===== config.mk =====
export PLATFORM = asap7
export DESIGN_NAME = exception_unit
export DESIGN_NICKNAME = d
export VERILOG_FILES = /design/src/rtl/exception_unit.sv
export SDC_FILE = /design/constraint.sdc
export NUM_CORES = 1
export LEC_CHECK = 0
export ABC_AREA = 1
export ABC_CLOCK_PERIOD_IN_PS = 620
export BUFFER_PORTS_ARGS = -buffer_cell BUFx2_ASAP7_75t_R
export CAP_MARGIN = 10
export CORE_MARGIN = 1
export CORE_UTILIZATION = 54
export CORNER = BC
export CTS_CLUSTER_DIAMETER = 25
export DETAILED_ROUTE_END_ITERATION = 10
export GPL_TIMING_DRIVEN = 0
export PLACE_DENSITY = 0.88
export SLEW_MARGIN = 20
export SYNTH_ARGS = -nofsm -noshare
export SYNTH_HDL_FRONTEND = slang
export SYNTH_SLANG_ARGS = --single-unit

===== constraint.sdc =====
# times in ps, capacitances in fF
create_clock -name clk_i -period 620 [get_ports clk_i]
set_clock_uncertainty 20 [all_clocks]
set_input_delay 124 -clock clk_i [delete_from_list [all_inputs] [get_ports clk_i]]
set_output_delay 124 -clock clk_i [all_outputs]
set_load 1 [all_outputs]

===== src/rtl/exception_unit.sv =====
// Machine-mode trap controller: prioritises exceptions, interrupts and mret, forms CSR write data
// and sequences redirect/flush through IDLE -> ENTER -> DRAIN. Optional macro: EXC_UNIT_IRQ_SYNC_EN.
module exception_unit #(
    parameter int unsigned XLEN = 32
) (
    input  logic            clk_i,
    input  logic            rst_i,
    input  logic            valid_i,
    input  logic [XLEN-1:0] pc_i,
    input  logic [XLEN-1:0] inst_i,
    input  logic [XLEN-1:0] badaddr_i,
    input  logic            e_inst_misaligned_i,
    input  logic            e_illegal_inst_i,
    input  logic            e_ebreak_i,
    input  logic            e_ecall_i,
    input  logic            e_ld_misaligned_i,
    input  logic            e_st_misaligned_i,
    input  logic            is_mret_i,
    input  logic            irq_ext_i,
    input  logic            irq_timer_i,
    input  logic            irq_sw_i,
    input  logic [XLEN-1:0] mstatus_i,
    input  logic [XLEN-1:0] mie_i,
    input  logic [XLEN-1:0] mepc_i,
    input  logic [XLEN-1:0] mcause_i,
    input  logic [XLEN-1:0] mtval_i,
    output logic            we_exc_o,
    output logic [XLEN-1:0] mcause_d_o,
    output logic [XLEN-1:0] mepc_d_o,
    output logic [XLEN-1:0] mtval_d_o,
    output logic [XLEN-1:0] mstatus_d_o,
    output logic [XLEN-1:0] mip_d_o,
    output logic            is_int_o,
    output logic            sel_exc_nret_o,
    output logic            redirect_o,
    output logic            flush_o
);

    typedef enum logic [1:0] {
        IDLE  = 2'd0,
        ENTER = 2'd1,
        DRAIN = 2'd2
    } state_e;

    state_e state_q, state_d;

    // Pending bits: [2] ext, [1] timer, [0] sw
    logic [2:0] irq_raw;
    logic [2:0] pend_q;

`ifdef EXC_UNIT_IRQ_SYNC_EN
    // First synchroniser stage; pend_q acts as the second stage.
    logic [2:0] irq_meta_q;

    always_ff @(posedge clk_i or posedge rst_i) begin
        if (rst_i) begin
            irq_meta_q <= '0;
        end else begin
            irq_meta_q <= {irq_ext_i, irq_timer_i, irq_sw_i};
        end
    end

    assign irq_raw = irq_meta_q;
`else
    assign irq_raw = {irq_ext_i, irq_timer_i, irq_sw_i};
`endif

    always_ff @(posedge clk_i or posedge rst_i) begin
        if (rst_i) begin
            pend_q <= '0;
        end else begin
            pend_q <= irq_raw;
        end
    end

    logic int_ext, int_timer, int_sw, any_int, any_exc, trap_ev, mret_ev;

    assign int_ext   = mstatus_i[3] & mie_i[11] & pend_q[2];
    assign int_timer = mstatus_i[3] & mie_i[7]  & pend_q[1];
    assign int_sw    = mstatus_i[3] & mie_i[3]  & pend_q[0];
    assign any_int   = int_ext | int_timer | int_sw;
    assign any_exc   = e_inst_misaligned_i | e_illegal_inst_i | e_ebreak_i |
                       e_ecall_i | e_ld_misaligned_i | e_st_misaligned_i;
    assign trap_ev   = valid_i & (any_exc | any_int);
    assign mret_ev   = valid_i & is_mret_i;

    logic [XLEN-1:0] int_cause, exc_cause, exc_tval, trap_cause, trap_tval;
    logic [XLEN-1:0] trap_mstatus, mret_mstatus;

    always_comb begin
        int_cause = '0;
        if (int_ext) begin
            int_cause = 32'h8000_000B;
        end else if (int_sw) begin
            int_cause = 32'h8000_0003;
        end else if (int_timer) begin
            int_cause = 32'h8000_0007;
        end
    end

    always_comb begin
        exc_cause = '0;
        exc_tval  = '0;
        if (e_inst_misaligned_i) begin
            exc_cause = 32'd0;
            exc_tval  = badaddr_i;
        end else if (e_illegal_inst_i) begin
            exc_cause = 32'd2;
            exc_tval  = inst_i;
        end else if (e_ebreak_i) begin
            exc_cause = 32'd3;
        end else if (e_ecall_i) begin
            exc_cause = 32'd11;
        end else if (e_ld_misaligned_i) begin
            exc_cause = 32'd4;
            exc_tval  = badaddr_i;
        end else if (e_st_misaligned_i) begin
            exc_cause = 32'd6;
            exc_tval  = badaddr_i;
        end
    end

    assign trap_cause = any_int ? int_cause : exc_cause;
    assign trap_tval  = any_int ? '0 : exc_tval;

    always_comb begin
        trap_mstatus        = mstatus_i;
        trap_mstatus[7]     = mstatus_i[3];
        trap_mstatus[3]     = 1'b0;
        trap_mstatus[12:11] = 2'b11;
        mret_mstatus        = mstatus_i;
        mret_mstatus[3]     = mstatus_i[7];
        mret_mstatus[7]     = 1'b1;
        mret_mstatus[12:11] = 2'b11;
    end

    logic            we_q, we_d, is_int_q, is_int_d, sel_q, sel_d;
    logic            redir_q, redir_d, flush_q, flush_d;
    logic [XLEN-1:0] mcause_q, mcause_d, mepc_q, mepc_d, mtval_q, mtval_d, mstatus_q, mstatus_d;

    always_comb begin
        state_d   = state_q;
        we_d      = 1'b0;
        is_int_d  = 1'b0;
        sel_d     = 1'b0;
        redir_d   = 1'b0;
        flush_d   = 1'b0;
        mcause_d  = mcause_q;
        mepc_d    = mepc_q;
        mtval_d   = mtval_q;
        mstatus_d = mstatus_q;
        unique case (state_q)
            IDLE: begin
                if (trap_ev || mret_ev) begin
                    state_d = ENTER;
                    we_d    = 1'b1;
                    redir_d = 1'b1;
                    flush_d = 1'b1;
                    if (trap_ev) begin
                        is_int_d  = any_int;
                        mcause_d  = trap_cause;
                        mepc_d    = pc_i;
                        mtval_d   = trap_tval;
                        mstatus_d = trap_mstatus;
                    end else begin
                        sel_d     = 1'b1;
                        mcause_d  = mcause_i;
                        mepc_d    = mepc_i;
                        mtval_d   = mtval_i;
                        mstatus_d = mret_mstatus;
                    end
                end
            end
            ENTER: begin
                state_d = DRAIN;
                flush_d = 1'b1;
            end
            DRAIN: begin
                state_d = IDLE;
            end
            default: begin
                state_d = IDLE;
            end
        endcase
    end

    always_ff @(posedge clk_i or posedge rst_i) begin
        if (rst_i) begin
            state_q   <= IDLE;
            we_q      <= 1'b0;
            is_int_q  <= 1'b0;
            sel_q     <= 1'b0;
            redir_q   <= 1'b0;
            flush_q   <= 1'b0;
            mcause_q  <= '0;
            mepc_q    <= '0;
            mtval_q   <= '0;
            mstatus_q <= '0;
        end else begin
            state_q   <= state_d;
            we_q      <= we_d;
            is_int_q  <= is_int_d;
            sel_q     <= sel_d;
            redir_q   <= redir_d;
            flush_q   <= flush_d;
            mcause_q  <= mcause_d;
            mepc_q    <= mepc_d;
            mtval_q   <= mtval_d;
            mstatus_q <= mstatus_d;
        end
    end

    assign we_exc_o       = we_q;
    assign is_int_o       = is_int_q;
    assign sel_exc_nret_o = sel_q;
    assign redirect_o     = redir_q;
    assign flush_o        = flush_q;
    assign mcause_d_o     = mcause_q;
    assign mepc_d_o       = mepc_q;
    assign mtval_d_o      = mtval_q;
    assign mstatus_d_o    = mstatus_q;
    assign mip_d_o        = {20'b0, pend_q[2], 3'b0, pend_q[1], 3'b0, pend_q[0], 3'b0};

    logic unused_mie_bits;
    assign unused_mie_bits = ^{mie_i[31:12], mie_i[10:8], mie_i[6:4], mie_i[2:0]};

endmodule


===== asap7_excerpts/config.mk =====
# Some lines of asap7/config.mk
# The design's config.mk overrides what is set with ?=.
export DONT_USE_CELLS          = *x1p*_ASAP7* *xp*_ASAP7*
export DONT_USE_CELLS          += SDF* ICG*
export IO_PLACER_H             ?= M4
export IO_PLACER_V             ?= M5
export MIN_ROUTING_LAYER       ?= M2
export MIN_CLK_ROUTING_LAYER   ?= M4
export MAX_ROUTING_LAYER       ?= M7

===== asap7_excerpts/tech.lef =====
# Some lines of asap7/lef/asap7_tech_1x_201209.lef
LAYER M1
  TYPE ROUTING ;
  DIRECTION VERTICAL ;
  PITCH 0.036 ;
  WIDTH 0.018 ;
END M1
LAYER M2
  TYPE ROUTING ;
  DIRECTION HORIZONTAL ;
  WIDTH 0.018 ;
  PITCH 0.045 0.036 ;
END M2
LAYER M3
  TYPE ROUTING ;
  DIRECTION VERTICAL ;
  PITCH 0.036 ;
  WIDTH 0.018 ;
END M3
LAYER M4
  TYPE ROUTING ;
  DIRECTION HORIZONTAL ;
  PITCH 0.048 ;
  WIDTH 0.024 ;
END M4
LAYER M5
  TYPE ROUTING ;
  DIRECTION VERTICAL ;
  PITCH 0.048 ;
  WIDTH 0.024 ;
END M5
LAYER M6
  TYPE ROUTING ;
  DIRECTION HORIZONTAL ;
  PITCH 0.064 ;
  WIDTH 0.032 ;
END M6
LAYER M7
  TYPE ROUTING ;
  DIRECTION VERTICAL ;
  PITCH 0.064 ;
  WIDTH 0.032 ;
  TYPE ROUTING ;
  DIRECTION VERTICAL ;
END M7
# Some lines of asap7/lef/asap7sc7p5t_28_R_1x_220121a.lef
SITE asap7sc7p5t
  CLASS CORE ;
  SIZE 0.054 BY 0.270 ;
END asap7sc7p5t

===== asap7_excerpts/setRC.tcl =====
# Some lines of asap7/setRC.tcl
# Resistance in kohm and capacitance in fF, per um of wire. Final timing uses extracted values instead.
set_layer_rc -layer M2 -resistance 4.62311E-02 -capacitance 1.84542E-01
set_layer_rc -layer M3 -resistance 3.63251E-02 -capacitance 1.53955E-01
set_layer_rc -layer M4 -resistance 2.03083E-02 -capacitance 1.89434E-01
set_layer_rc -layer M5 -resistance 1.93005E-02 -capacitance 1.71593E-01
set_layer_rc -layer M6 -resistance 1.18619E-02 -capacitance 1.76146E-01
set_layer_rc -layer M7 -resistance 1.25311E-02 -capacitance 1.47030E-01
set_wire_rc -signal -resistance 3.23151E-02 -capacitance 1.73323E-01
set_wire_rc -clock -resistance 5.13971E-02 -capacitance 1.44549E-01

===== asap7_excerpts/cells.lib =====
/* An excerpt, not the whole library; the values are those that the flow read. Cells: for some kinds
   of gate, the type with the most total area after synthesis of the first run. It also covers part
   of the worst setup path after synthesis of the first run. Some of that path's arcs have their
   delay table, with only the index points near the path's slews and loads. Of an arc's conditions,
   only those that set its delay on the path are kept. All files have the units and conditions of
   the first. Everything else is left out. */
/* asap7/lib/NLDM/asap7sc7p5t_AO_RVT_FF_nldm_211120.lib.gz */
library (asap7sc7p5t_AO_RVT_FF_nldm_211120) {
  delay_model : table_lookup;
  capacitive_load_unit (1,ff);
  leakage_power_unit : "1pW";
  time_unit : "1ps";
  voltage_unit : "1V";
  input_threshold_pct_fall : 50;
  input_threshold_pct_rise : 50;
  nom_temperature : 0;
  nom_voltage : 0.77;
  output_threshold_pct_fall : 50;
  output_threshold_pct_rise : 50;
  slew_lower_threshold_pct_fall : 10;
  slew_lower_threshold_pct_rise : 10;
  slew_upper_threshold_pct_fall : 90;
  slew_upper_threshold_pct_rise : 90;
  operating_conditions (PVT_0P77V_0C) {
    process : 1;
    temperature : 0;
    voltage : 0.77;
  }
  lu_table_template (delay_template_7x7_x1) {
    variable_1 : input_net_transition;
    variable_2 : total_output_net_capacitance;
  }
  cell (AOI21x1_ASAP7_75t_R) {
    area : 0.11664;
    pin (Y) {
      direction : output;
      function : "(!A1 * !B) + (!A2 * !B)";
      timing () {
        related_pin : "B";
        timing_sense : negative_unate;
        timing_type : combinational;
        when : "(A1 * !A2)";
        cell_rise (delay_template_7x7_x1) {
          index_1 ("10, 20, 40, 80");
          index_2 ("0.36, 0.72, 1.44, 2.88");
          values ( \
            "8.05003, 9.04459, 10.9626, 14.6989", \
            "10.1169, 11.4443, 13.8547, 17.8818", \
            "12.9424, 14.6526, 17.8209, 23.0963", \
            "16.785, 19.029, 23.0274, 29.9133" \
          );
        }
      }
    }
    pin (A1) {
      direction : input;
      capacitance : 1.23979;
    }
    pin (A2) {
      direction : input;
      capacitance : 1.08977;
    }
    pin (B) {
      direction : input;
      capacitance : 1.24162;
    }
  }
}
/* asap7/lib/NLDM/asap7sc7p5t_INVBUF_RVT_FF_nldm_220122.lib.gz */
library (asap7sc7p5t_INVBUF_RVT_FF_nldm_211120) {
  lu_table_template (delay_template_7x7_x1) {
    variable_1 : input_net_transition;
    variable_2 : total_output_net_capacitance;
  }
  cell (BUFx2_ASAP7_75t_R) {
    area : 0.0729;
    pin (Y) {
      direction : output;
      function : "A";
      timing () {
        related_pin : "A";
        timing_sense : positive_unate;
        timing_type : combinational;
        cell_rise (delay_template_7x7_x1) {
          index_1 ("10, 20, 40, 80");
          index_2 ("2.88, 5.76, 11.52, 23.04");
          values ( \
            "16.6819, 20.7855, 28.5441, 43.7948", \
            "19.4002, 23.4934, 31.2509, 46.5124", \
            "23.184, 27.2907, 35.1222, 50.3904", \
            "28.1015, 32.3042, 40.0777, 55.4388" \
          );
        }
      }
    }
    pin (A) {
      direction : input;
      capacitance : 0.577042;
    }
  }
  cell (BUFx3_ASAP7_75t_R) {
    area : 0.08748;
    pin (Y) {
      direction : output;
      function : "A";
      timing () {
        related_pin : "A";
        timing_sense : positive_unate;
        timing_type : combinational;
        cell_rise (delay_template_7x7_x1) {
          index_1 ("5, 10");
          index_2 ("5.76, 11.52");
          values ( \
            "16.1685, 21.4832", \
            "17.6644, 22.9715" \
          );
        }
      }
    }
    pin (A) {
      direction : input;
      capacitance : 0.693513;
    }
  }
  cell (INVx1_ASAP7_75t_R) {
    area : 0.04374;
    pin (Y) {
      direction : output;
      function : "!A";
      timing () {
        related_pin : "A";
        timing_sense : negative_unate;
        timing_type : combinational;
        cell_fall (delay_template_7x7_x1) {
          index_1 ("20, 40");
          index_2 ("2.88, 5.76");
          values ( \
            "14.3589, 21.2492", \
            "18.6943, 27.2499" \
          );
        }
      }
    }
    pin (A) {
      direction : input;
      capacitance : 0.683716;
    }
  }
}
/* asap7/lib/NLDM/asap7sc7p5t_OA_RVT_FF_nldm_211120.lib.gz */
library (asap7sc7p5t_OA_RVT_FF_nldm_211120) {
  cell (OAI21x1_ASAP7_75t_R) {
    area : 0.11664;
    leakage_power () {
      value : 91.5746;
    }
    pin (Y) {
      direction : output;
      function : "(!A1 * !A2) + (!B)";
    }
    pin (A1) {
      direction : input;
      capacitance : 1.23921;
    }
    pin (A2) {
      direction : input;
      capacitance : 1.07892;
    }
    pin (B) {
      direction : input;
      capacitance : 1.37889;
    }
  }
}
/* asap7/lib/NLDM/asap7sc7p5t_SIMPLE_RVT_FF_nldm_211120.lib.gz */
library (asap7sc7p5t_SIMPLE_RVT_FF_nldm_250407) {
  lu_table_template (delay_template_7x7) {
    variable_1 : input_net_transition;
    variable_2 : total_output_net_capacitance;
  }
  cell (AND3x1_ASAP7_75t_R) {
    area : 0.08748;
    pin (Y) {
      direction : output;
      function : "(A * B * C)";
      timing () {
        related_pin : "C";
        timing_sense : positive_unate;
        timing_type : combinational;
        cell_rise (delay_template_7x7) {
          index_1 ("10, 20");
          index_2 ("1.44, 2.88");
          values ( \
            "20.4043, 24.8589", \
            "21.6116, 26.0782" \
          );
        }
      }
    }
    pin (A) {
      direction : input;
      capacitance : 0.653322;
    }
    pin (B) {
      direction : input;
      capacitance : 0.612447;
    }
    pin (C) {
      direction : input;
      capacitance : 0.645417;
    }
  }
  cell (NAND2x1_ASAP7_75t_R) {
    area : 0.08748;
    cell_leakage_power : 73.0228;
    leakage_power () {
      value : 73.0228;
    }
    pin (Y) {
      direction : output;
      function : "(!A) + (!B)";
    }
    pin (A) {
      direction : input;
      capacitance : 1.07898;
    }
    pin (B) {
      direction : input;
      capacitance : 1.08055;
    }
  }
  cell (NOR2x1_ASAP7_75t_R) {
    area : 0.08748;
    pin (Y) {
      direction : output;
      function : "(!A * !B)";
      timing () {
        related_pin : "B";
        timing_sense : negative_unate;
        timing_type : combinational;
        cell_fall (delay_template_7x7) {
          index_1 ("20, 40");
          index_2 ("0.72, 1.44");
          values ( \
            "8.81029, 11.4265", \
            "11.1162, 14.5169" \
          );
        }
      }
    }
    pin (A) {
      direction : input;
      capacitance : 1.08944;
    }
    pin (B) {
      direction : input;
      capacitance : 1.10419;
    }
  }
}
/* asap7/lib/NLDM/asap7sc7p5t_SEQ_RVT_FF_nldm_220123.lib */
library (asap7sc7p5t_SEQ_RVT_FF_nldm_220123) {
  cell (DFFASRHQNx1_ASAP7_75t_R) {
    area : 0.37908;
    leakage_power () {
      value : 190.671;
    }
    pin (QN) {
      direction : output;
      function : "IQN";
    }
    pin (CLK) {
      direction : input;
      capacitance : 0.503152;
    }
    pin (D) {
      direction : input;
      capacitance : 0.623429;
    }
    pin (RESETN) {
      direction : input;
      capacitance : 0.802909;
    }
    pin (SETN) {
      direction : input;
      capacitance : 1.16446;
    }
    ff (IQN,IQNN) {
      clear : "!SETN";
      clocked_on : "CLK";
      next_state : "!D";
      preset : "!RESETN";
    }
  }
}

Word level (Yosys, flattened, before mapping)
Cells that the tools add are included.
Word-level totals
  bits in registers: 137
  input bits: 269
  output and inout port bits: 165
  logic and storage cells: 63
Cells by class
  eq/ne operators: 2
  bitwise gates (word level): 16
  reduce and logical (&&, ||, !) cells: 3
  multiplexer cells: 32
Operator list (number)
  two-way mux 32 bit: 14
  two-way mux 4 bit: 4
  bitwise AND 1 bit: 8
  two-way mux 1 bit: 8
  two-way mux 8 bit: 1
  OR 1 bit: 8
  two-way mux 3 bit: 2
  one-hot mux 2 bit (2 select lines): 1
  equality test 2 x 1 -> 1 bit (second input constant): 1
  zero test 2 bit: 1
  two-way mux 2 bit: 1
  != test 2 bit (second input constant): 1
  one-hot mux 1 bit (2 select lines): 1
  AND reduction 2 bit: 1
  logical OR 1 bit: 1

Logic depth before layout (Yosys ltp)
Gate-level depths: netlist of the first run.
  depth in word-level cells: 10
  depth in mapped cells: 10
  mapped depth without buffers: 8

Worst setup path before layout of the first run
Ideal clock, no wire load.
  path kind: input to register
  start point: input port valid_i
  end point: register mtval_q[10] (netlist: mtval_d_o[10])
  buffers on the path: 3
  required time: 584.9 ps
  arrival: 270.8 ps
  setup time: 15.1 ps
  cell stages on the path: 8
  path slack: 314.1 ps
  cells stage by stage: BUFx3 > AND3x1 > INVx1 > AOI21x1 > BUFx2 > BUFx2 > NOR2x1 > AOI21x1
On the way
  longest elaborated chain between the ends: 3
  elaborated cells between the ends (all ways): 5
  those cells by class: mux (1); bitwise (2); reduce/logical (2)
RTL lines
  start: declaration: line 8  | input logic valid_i,
  bitwise AND 1 bit (on tied branches): line 84, 85
  logical OR 1 bit: line 154  | if (trap_ev || mret_ev) begin
  AND reduction 2 bit (no line)
  end signal: assignment: line 208  | mtval_q <= mtval_d;
  end: declaration: line 139  | logic [XLEN-1:0] mcause_q, mcause_d, mepc_q, mepc_d, mtval_q, mtval_d, mstatus_q, mstatus_d;
Several ways; a longest one is shown, not always the timed one.
A chain may end at the register's enable or synchronous reset.

Final worst setup path of the first run
  start point: register mstatus_q[12] (netlist: mstatus_d_o[12])
  end point: output port mstatus_d_o[12]
RTL lines
  start: declaration: line 139
  start signal: assignment: line 209  | mstatus_q <= mstatus_d;
  end: declaration: line 31  | output logic [XLEN-1:0] mstatus_d_o,
No word-level cell between the ends.

Cells and area after synthesis of the first run, for the excerpt's cell types
Cells by type
  DFFASRHQNx1: number 136, total area 51.555 sq um
  NAND2x1: number 260, total area 22.745 sq um
  OAI21x1: number 133, total area 15.513 sq um
  AOI21x1: number 98, total area 11.431 sq um
  NOR2x1: number 112, total area 9.798 sq um
  INVx1: number 213, total area 9.317 sq um
  BUFx2: number 81, total area 5.905 sq um
  BUFx3: number 6, total area 0.525 sq um
  AND3x1: number 2, total area 0.175 sq um
  other types (17): number 25, total area 3.106 sq um
  all cells: number 1066, total area 130.068 sq um

Worst setup path after synthesis of the first run, arc by arc
Ideal clock, no wire load.
Launch
  path kind: input to register
  arrival at the input port: 124.0 ps
Arcs
  BUFx3: timing arc A -> Y, edge in and out rise -> rise, input slew 0.0 ps, load capacitance 7.61 fF, cell delay 16.4 ps, output arrival 140.4 ps
  AND3x1: timing arc C -> Y, edge in and out rise -> rise, input slew 18.2 ps, load capacitance 2.71 fF, cell delay 25.3 ps, output arrival 165.7 ps
  INVx1: timing arc A -> Y, edge in and out rise -> fall, input slew 20.6 ps, load capacitance 3.57 fF, cell delay 16.1 ps, output arrival 181.8 ps
  AOI21x1: timing arc B -> Y, edge in and out fall -> rise, input slew 21.4 ps, load capacitance 1.15 fF, cell delay 13.2 ps, output arrival 195.0 ps
  BUFx2: timing arc A -> Y, edge in and out rise -> rise, input slew 15.8 ps, load capacitance 5.77 fF, cell delay 22.4 ps, output arrival 217.4 ps
  BUFx2: timing arc A -> Y, edge in and out rise -> rise, input slew 20.1 ps, load capacitance 11.04 fF, cell delay 30.6 ps, output arrival 248.0 ps
  NOR2x1: timing arc B -> Y, edge in and out rise -> fall, input slew 35.5 ps, load capacitance 1.24 fF, cell delay 12.9 ps, output arrival 260.9 ps
  AOI21x1: timing arc B -> Y, edge in and out fall -> rise, input slew 14.7 ps, load capacitance 0.62 fF, cell delay 9.9 ps, output arrival 270.8 ps
At the end point
  arrival: 270.8 ps
  required time: 584.9 ps
  path slack: 314.1 ps

==> flow_summary.json, run 1 <==
{
  "holdWs_ps": 18.12,
  "grt_use_total_pct": 12.78,
  "vias": 10554,
  "worstPathArrival_ps": 146,
  "cpMostUsedCell": "BUFx2",
  "critPathLaunchType": "flip-flop",
  "gp_congestion": 0.5716,
  "area_growth_pct": 33.83,
  "critical-path-max-stage-delay_ps": 45,
  "die_area_um2": 306.9,
  "drive_gt1_share_pct": 31.30,
  "drt_wl_total_um": 3240,
  "m4WireLength_um": 505,
  "die_y_um": 17.52,
  "synthCells": 1066,
  "p_leak_uw": 0.08427,
  "globalRouteOverflowTotal": 0,
  "ant_nets": 0,
  "routed.top_layer": "M5",
  "most-common-layout-cells": "BUFx2, NAND2x1, INVx1, DFFASRHQNx1, TIEHIx1",
  "max-slew-margin-rel_pct": 74.31,
  "io_buffers": 372,
  "clock-sinks": 136,
  "path_cells": "INVx1 -> BUFx2 -> BUFx2",
  "grt_pass1_wl_um": 5027,
  "fp-row-count": 57,
  "drv_slew": 0,
  "tns_ps": 0,
  "dr.pass1.iters": 4,
  "critPathKind": "reg -> out",
  "nNetsFinal": 1892,
  "fill_cells": 1336,
  "multi_input_area_um2": 62.04,
  "worstPathMaxFanout": 2,
  "syn_area_um2": 130.1,
  "vias_per_cell": 6.031,
  "cts_tree": "done",
  "hp-class": "reg -> reg",
  "numCtsBuffers": 17,
  "post-cts-setup-buffers": 0,
  "hold_viol_final": 0,
  "synth_seq_area_share_pct": 39.64,
  "tightest_slew_ps": 82.20,
  "post-route-period-util_pct": 46.84,
  "cp_data_required_time_ps": 476,
  "ys_ff_latch": 136,
  "dr_wl_m3_um": 1489,
  "ir_worst_vdd_uv": 2437,
  "drt-m2-wl_um": 989,
  "synth_warnings": 1,
  "clock.fmax_ghz": 3.444,
  "rsz0062_at_grt": "false",
  "remaining_drc_errors": 0,
  "outcome": "completed",
  "syn_area_per_cell_um2": 0.1220,
  "setup_violations": 0,
  "synth_cell_types": 26,
  "routedWlPerCell_um": 1.851,
  "clk_pin_slew_ps": 13,
  "drtIter0Drc": 140,
  "clk_path_buf_depth": 2,
  "h-tree-depth": 4,
  "max_cap_violations": 0,
  "design.core.area_um2": 237.7,
  "final.min_clock_period_ps": 290.4,
  "dp_hpwl_um": 2683,
  "critPathCaptureType": "primary output",
  "io-pin-count": 434,
  "regArea_um2": 51.55,
  "cts_resized": 0,
  "critPathSlowestCell": "DFFASRHQNx1",
  "power_density_nw_per_um2": 7071,
  "grt_max_degree": 47,
  "grt_pass1_vias": 10389,
  "postCtsHoldBufs": 0,
  "clk_latency_ps": 62,
  "die_width_um": 17.52,
  "final_common_cell": "BUFx2",
  "diodes": 0,
  "start_util_pct": 54.72,
  "root_buffer": "BUFx4"
}
-- final cells by class --
cell class	count	area share, %
multi-input combinational	622	35.64
sequential	136	29.62
timing repair buffer	375	16.13
inverter	215	5.436
tie	165	4.146
buffer	91	3.995
clock buffer	18	1.977
tap	114	1.910
clock inverter	14	1.147
-- synthesized netlist by cell type --
cell type / n / area (um^2)
NAND2x1: 260 / 22.74
TIEHIx1: 1 / 0.04374
NAND2x2: 3 / 0.4374
NAND3x2: 1 / 0.2916
NOR2x2: 2 / 0.2916
DFFASRHQNx1: 136 / 51.55
AND3x1: 2 / 0.1750
AOI21x1: 98 / 11.43
NAND3x1: 1 / 0.1604
OA21x2: 2 / 0.2041
BUFx6f: 2 / 0.2916
AND3x4: 1 / 0.2041
NOR3x1: 1 / 0.1604
BUFx3: 6 / 0.5249
BUFx2: 81 / 5.905
TIELOx1: 1 / 0.04374
INVx1: 213 / 9.317
AND2x2: 1 / 0.08748
OR4x1: 1 / 0.1021
INVx2: 2 / 0.1166
OAI22x1: 1 / 0.1458
AO21x1: 2 / 0.1750
NOR2x1: 112 / 9.798
BUFx4f: 2 / 0.2333
OA211x2: 1 / 0.1166
OAI21x1: 133 / 15.51
-- state kept, by name, summed over array words and instances, names as in the netlist --
| signal | count |
|---|---|
| pend_q | 3 |
| mstatus_d_o | 31 |
| mcause_d_o | 32 |
| mepc_d_o | 32 |
| redirect_o | 1 |
| sel_exc_nret_o | 1 |
| flush_o | 1 |
| is_int_o | 1 |
| mtval_d_o | 32 |
| state_q | 2 |
-- routing by layer --
metal	up-vias	GRT usage, %
M4	263	6.685
M1	4096	-
M2	5363	26.10
M3	832	24.98
M5	0	5.497
M7	-	0
M6	0	0
-- worst paths after layout --
kind	endpoint	start	slack, ps	depth (start not counted)
max	mstatus_d_o[12]	mstatus_d_o[12]	330	3
min	mstatus_d_o[14]	mstatus_d_o[14]	18	1
max reg2reg	mtval_d_o[22]	pend_q[2]	373	8
min reg2reg	mstatus_d_o[14]	mstatus_d_o[14]	18	1
max in group asynchronous	mepc_d_o[1]	rst_i	455	4
min in group asynchronous	mtval_d_o[15]	rst_i	41	2
-- kinds of logic after synthesis --
group,count (synthesis),synth area share (%)
AO/OA/AOI/OAI,237,21.21
AND/OR/NAND/NOR,385,26.49
buffers and inverters,306,12.60
other,2,0.06726
flip-flops,136,39.64
-- per-stage QoR --
step                setup WS [ps]  cells  instance area [um^2]  total power (uW)  util, %
detailed placement          273.9   1718                 168.6             911.3    70.95
floorplan                   222.4   1229                 137.2             744.0        -
CTS                         329.0   1750                 174.1              1235    73.24
finish                      329.6   1750                 174.1              1231    73.24
global route                323.6   1750                 174.1              1270    73.24
global placement            128.6   1715                 167.6             906.3    70.53
-- where the power goes --
| part | switching (uW) | internal (uW) | leakage (uW) |
|---|---|---|---|
| Clock | 157 | 170 | 0.00431 |
| Combinational | 277 | 200 | 0.0643 |
| Sequential | 33.5 | 393 | 0.0157 |
| Total | 467 | 764 | 0.0843 |
-- worst max-delay path, delay by kind of cell, from the launching register on --
| kind | cells | cell delay, ps |
|---|---|---|
| buffers and inverters | 3 | 40 |
| flip-flops | 1 | 45 |
Note: power is estimated with default switching activity, not from simulation.
==> inputs of run 2 (changes only) <==
==> config.mk (replaced) <==
export PLATFORM = asap7
export DESIGN_NAME = exception_unit
export DESIGN_NICKNAME = d
export VERILOG_FILES = /design/src/rtl/exception_unit.sv
export SDC_FILE = /design/constraint.sdc
export NUM_CORES = 1
export LEC_CHECK = 0
export ABC_AREA = 0
export ABC_CLOCK_PERIOD_IN_PS = 294
export BUFFER_PORTS_ARGS = -buffer_cell BUFx2_ASAP7_75t_R
export CAP_MARGIN = 10
export CORE_MARGIN = 1
export CORE_UTILIZATION = 48
export CORNER = BC
export CTS_CLUSTER_DIAMETER = 25
export DETAILED_ROUTE_END_ITERATION = 10
export GPL_TIMING_DRIVEN = 0
export PLACE_DENSITY = 0.83
export SLEW_MARGIN = 20
export SYNTH_ARGS = -nofsm -noshare
export SYNTH_HDL_FRONTEND = slang
export SYNTH_SLANG_ARGS = --single-unit
==> constraint.sdc (replaced) <==
# times in ps, capacitances in fF
create_clock -name clk_i -period 294 [get_ports clk_i]
set_clock_uncertainty 20 [all_clocks]
set_input_delay 58.8 -clock clk_i [delete_from_list [all_inputs] [get_ports clk_i]]
set_output_delay 58.8 -clock clk_i [all_outputs]
set_load 1 [all_outputs]
==> run 2 against run 1 <==
  * Core utilization fell by 0.13 points
  * Non-clock buffer count is 148 higher
  * Global-route usage up 1.2 points
  * Via count is 0.16% higher
  * Total power grew 110%
  * Sequential cell count did not move
  * First-iteration DRC count is 69% higher
  * Cell count is 7.3% lower
  * Critical path depth up 5
  * Largest cell class is now sequential cells
==> flow_summary.json, run 2 <==
{
  "outcome": "completed",
  "die_width_um": 17.17,
  "holdWs_ps": 2.229,
  "max-slew-margin-rel_pct": 59.67,
  "drt_wl_total_um": 3449,
  "max_cap_violations": 0,
  "clock-sinks": 136,
  "fin_ws_ps": 15.31,
  "clk_latency_ps": 63,
  "final_util_pct": 73.10,
  "post-route-period-util_pct": 94.79,
  "path_cells": "INVx1 -> AND3x1 -> BUFx2 -> AOI221x1 -> BUFx2 -> BUFx3 -> NAND2x1 -> AOI22x1",
  "multi_input_area_um2": 43.51,
  "io-pin-count": 434,
  "synth_top_flop_cell": "DFFASRHQNx1",
  "final.min_clock_period_ps": 278.7,
  "hp-class": "in -> reg",
  "grt_pass1_wl_um": 5298,
  "synth_warnings": 1,
  "fp-row-count": 55,
  "design.core.area_um2": 224.5,
  "numCtsBuffers": 17,
  "fill_cells": 1092,
  "dr_wl_m3_um": 1655,
  "remaining_drc_errors": 0,
  "hold_viol_final": 0,
  "setup_violations": 0,
  "grt_max_degree": 59,
  "critPathKind": "reg -> reg",
  "synthDominantCellAreaShare_pct": 46.70,
  "critical-path-max-stage-delay_ps": 48,
  "cpMostUsedCell": "BUFx2",
  "worstPathMaxFanout": 10,
  "place_worst_setup_slack_ps": -5.965,
  "clock.fmax_ghz": 3.588,
  "diodes": 0,
  "critPathCaptureType": "flip-flop",
  "m4WireLength_um": 512,
  "critPathSlowestCell": "AOI221x1",
  "cp_data_required_time_ps": 328,
  "power_density_nw_per_um2": 15700,
  "regArea_um2": 51.55,
  "vias": 10571,
  "routed.top_layer": "M5",
  "dr.pass1.iters": 4,
  "vias_per_cell": 6.517,
  "synth_cell_types": 25,
  "drtIter0Drc": 236,
  "rsz0062_at_grt": "false",
  "area_growth_pct": 48.68,
  "syn_area_um2": 110.4,
  "cts_tree": "done",
  "synthCells": 804,
  "root_buffer": "BUFx4",
  "globalRouteOverflowTotal": 0,
  "yosysTopAreaCell": "DFFASRHQNx1",
  "synthArstFlopShare_pct": 100.0,
  "postCtsHoldBufs": 132,
  "die_y_um": 17.17,
  "drt-m2-wl_um": 1074,
  "worstPathArrival_ps": 312,
  "synth_seq_area_share_pct": 46.70,
  "final_common_cell": "BUFx2",
  "ant_nets": 0,
  "syn_area_per_cell_um2": 0.1373,
  "drv_slew": 0,
  "synth.most_common_cell": "INVx1",
  "tightest_slew_ps": 129.1,
  "drive_gt1_share_pct": 49.93,
  "grt_pass1_vias": 10264,
  "h-tree-depth": 4,
  "clk_path_buf_depth": 2,
  "ir_worst_vdd_uv": 5889,
  "synth_area_leaders": "DFFASRHQNx1, AOI22x1, OA211x2, INVx1, BUFx2",
  "cts_resized": 0,
  "most-common-layout-cells": "BUFx2, INVx1, DFFASRHQNx1, TIEHIx1, AOI22x1",
  "dp_hpwl_um": 2594,
  "routedWlPerCell_um": 2.126,
  "start_util_pct": 49.17,
  "critPathLaunchType": "flip-flop",
  "post-cts-setup-buffers": 0,
  "p_leak_uw": 0.08053,
  "nNetsFinal": 1768,
  "die_area_um2": 294.6,
  "io_buffers": 371,
  "grt_use_total_pct": 13.99,
  "synth_commonest_cells": "INVx1, DFFASRHQNx1, AOI22x1, BUFx2, OA211x2",
  "clk_pin_slew_ps": 15,
  "gp_congestion": 0.5884,
  "ys_ff_latch": 136
}
==> run 2: changes by cell type after synthesis, sizes merged, moves of 66 or more <==
cell	change
NOR2	-110
AOI22	+97
NAND2	-197
OA211	+66
AOI21	-97
OAI21	-131
==> run 2: path summary, 6_finish.rpt <==
path / startpoint / endpoint / slack (ps) / cells after the start
worst max-delay path: pend_q[1] / mepc_d_o[26] / 15 / 8
worst min-delay path: mcause_i[3] / mcause_d_o[3] / 2 / 4
worst max register to register: pend_q[1] / mepc_d_o[26] / 15 / 8
worst min register to register: mepc_d_o[23] / mepc_d_o[23] / 18 / 1
max in group asynchronous: rst_i / mepc_d_o[12] / 169 / 5
min in group asynchronous: rst_i / mstatus_d_o[5] / 9 / 4
==> run 2: area by class of cell <==
| cell class | instances | share of cell area [%] |
|---|---|---|
| Clock inverter | 14 | 1.235 |
| Tap cell | 110 | 1.954 |
| Multi-Input combinational cell | 388 | 26.51 |
| Buffer | 101 | 4.575 |
| Sequential cell | 136 | 31.41 |
| Clock buffer | 18 | 2.096 |
| Tie cell | 165 | 4.397 |
| Inverter | 177 | 4.743 |
| Timing Repair Buffer | 513 | 23.09 |
==> run 2: per-stage QoR <==
step	setup TNS (ps)	instances	total power [uW]	area, um^2
6_report	0	1622	2576	164.1
5_1_grt	0	1622	2653	164.1
4_1_cts	0	1614	2571	163.6
3_5_place_dp	-169.9	1450	1848	148.5
3_3_place_gp	-82.93	1448	1836	147.8
2_1_floorplan	0	967	1498	117.5
==> run 2: report_power, final <==
group          internal (uW)  switching, uW
logic                    484            448
clock network            360            330
registers                851            103
==> run 2: layer usage <==
metal  GRT usage (%)  vias up
M6                 0        0
M2             29.40     5451
M5             5.223        0
M1                 -     3886
M3             27.97     1009
M7                 0        -
M4             6.270      225
==> run 2: cell families (layout without fill, tap and decap cells) <==
| family | Yosys count | in the layout | share of synthesized area [%] |
|---|---|---|---|
| other cells | 2 | 165 | 0.07924 |
| simple gates | 116 | 116 | 9.667 |
| flops | 136 | 136 | 46.70 |
| buf+inv | 278 | 823 | 13.81 |
| compound gates | 272 | 272 | 29.74 |
==> run 2: critical path: cells and delay by family, from the launching register on <==
kind            cells  cell delay, ps
buf+inv             4             105
simple gates        2              36
compound gates      2              58
flops               1              41
==> inputs of run 3 (changes only) <==
--- a/config.mk
+++ b/config.mk
@@ -16,6 +16,7 @@
 export DETAILED_ROUTE_END_ITERATION = 10
 export GPL_TIMING_DRIVEN = 0
 export PLACE_DENSITY = 0.83
+export RECOVER_POWER = 50
 export SLEW_MARGIN = 20
 export SYNTH_ARGS = -nofsm -noshare
 export SYNTH_HDL_FRONTEND = slang
==> run 3 against run 2 <==
  * Core utilization decreased by 0.24 points
  * Cell count stayed put
  * Largest power group unchanged
  * Sequential cell count stayed put
  * Combinational power decreased by 0.4%
  * Sequential power about the same
  * Die area is the same
  * Global-route usage stayed put
  * Setup slack better by 2.4 ps
  * Via count hardly changed
==> flow_summary.json, run 3 (synthesis gave the netlist of run 2 again) <==
{
  "outcome": "completed",
  "hold_viol_final": 0,
  "drt_wl_total_um": 3446,
  "p_sw_share_pct": 34.16,
  "max-slew-margin-rel_pct": 33.94,
  "clock.fmax_ghz": 3.619,
  "pwr-share-comb_pct": 36.1,
  "io_buffers": 371,
  "drive_gt1_share_pct": 49.87,
  "routedWlPerCell_um": 2.125,
  "globalRouteOverflowTotal": 0,
  "clk_latency_ps": 63,
  "r2r_start": "pend_q[1]",
  "diodes": 0,
  "p_leak_uw": 0.07991,
  "root_buffer": "BUFx4",
  "critPathKind": "reg -> reg",
  "most-common-layout-cells": "BUFx2, INVx1, DFFASRHQNx1, TIEHIx1, AOI22x1",
  "final_common_cell": "BUFx2",
  "critPathLaunchType": "flip-flop",
  "grt_max_degree": 59,
  "final.min_clock_period_ps": 276.3,
  "area_growth_pct": 48.19,
  "ant_nets": 0,
  "power.share.clock_pct": 26.8,
  "cp_data_required_time_ps": 328,
  "worstPathArrival_ps": 310,
  "crit_start": "pend_q[1]",
  "die_width_um": 17.17,
  "dr_wl_m3_um": 1659,
  "fp-row-count": 55,
  "ir_worst_vdd_uv": 5881,
  "numCtsBuffers": 17,
  "grt_pass1_wl_um": 5298,
  "vias_per_cell": 6.514,
  "grt_use_total_pct": 13.99,
  "vias": 10565,
  "hp-start": "mcause_i[3]",
  "die_y_um": 17.17,
  "clk_pin_slew_ps": 14,
  "gp_congestion": 0.5884,
  "h-tree-depth": 4,
  "max_cap_violations": 0,
  "remaining_drc_errors": 0,
  "cts_tree": "done",
  "dr.pass1.iters": 4,
  "seq_power_share_pct": 37.1,
  "design.core.area_um2": 224.5,
  "tightest_slew_ps": 211.4,
  "rsz0062_at_grt": "false",
  "fill_cells": 1100,
  "drtIter0Drc": 245,
  "grt_pass1_vias": 10264,
  "clk_path_buf_depth": 2,
  "drv_slew": 0,
  "hp-class": "in -> reg",
  "die_area_um2": 294.6,
  "final_util_pct": 72.86,
  "post-route-period-util_pct": 93.98,
  "io-pin-count": 434,
  "clock-sinks": 136,
  "start_util_pct": 49.17,
  "holdWs_ps": 2.375,
  "power_density_nw_per_um2": 15730,
  "setup_violations": 0,
  "nNetsFinal": 1768,
  "internal_power_uw": 1694,
  "dp_hpwl_um": 2594,
  "critPathCaptureType": "flip-flop",
  "drt-m2-wl_um": 1067,
  "p_sw_uw": 879.1,
  "worstPathMaxFanout": 10,
  "m4WireLength_um": 515
}
run 3: worst paths after layout:
check                            endpoint  slack (ps)  cells past startpoint
min in group asynchronous  mstatus_d_o[5]          34                      4
setup reg to reg             mepc_d_o[26]          18                      8
hold / removal              mcause_d_o[3]           2                      4
max in group asynchronous    mtval_d_o[4]          78                      5
setup / recovery             mepc_d_o[26]          18                      8
hold reg to reg              mepc_d_o[23]          18                      1
run 3: final cells by class:
class | count | area (um^2) | share of cell area, %
Buffer | 101 | 7.509 | 4.590
Clock buffer | 18 | 3.441 | 2.103
Clock inverter | 14 | 2.027 | 1.239
Inverter | 177 | 7.742 | 4.732
Multi-Input combinational cell | 388 | 43.51 | 26.59
Sequential cell | 136 | 51.55 | 31.51
Tap cell | 110 | 3.208 | 1.961
Tie cell | 165 | 7.217 | 4.411
Timing Repair Buffer | 513 | 37.40 | 22.86
run 3: critical path, stage by stage (launching register included):
cell	delay, ps
DFFASRHQNx1	41
INVx1	11
AND3x1	20
BUFx2	23
AOI221x1	48
BUFx2	42
BUFx3	28
NAND2x1	15
AOI22x1	10
run 3: power groups by stage:
| stage | clock network [uW] | logic (uW) | registers, uW |
|---|---|---|---|
| finish | 690 | 929 | 955 |
| global route | 716 | 972 | 963 |
| CTS | 694 | 924 | 952 |
| detailed placement | 0 | 883 | 966 |
| global placement | 0 | 870 | 966 |
| floorplan | 0 | 542 | 957 |
run 3: repair_timing:
item | in CTS | in global routing
setup buffers | 0 | 0
hold buffers | 132 | 8
endpoints found under the hold margin | 145 | 8
resized for setup | 0 | 0
run 3: through the flow:
stage                     TNS, ps  worst slack [ps]  total power, uW  cell area [um^2]  cells
after floorplan                 0             36.05             1498             117.5    967
after global placement     -82.93            -3.934             1836             147.8   1448
after detailed placement   -169.9            -5.965             1848             148.5   1450
after CTS                       0             23.09             2571             163.6   1614
after global routing            0             7.789             2650             163.6   1622
final                           0             17.70             2573             163.6   1622
run 3: layer usage:
metal  part of all wire (%)  vias to the layer above  GRT usage [%]
M1                        -                     3886              -
M2                       31                     5427          29.40
M3                       48                     1024          27.97
M4                       15                      226          6.270
M5                      5.9                        2          5.223
M6                        0                        0              0
M7                        0                        -              0
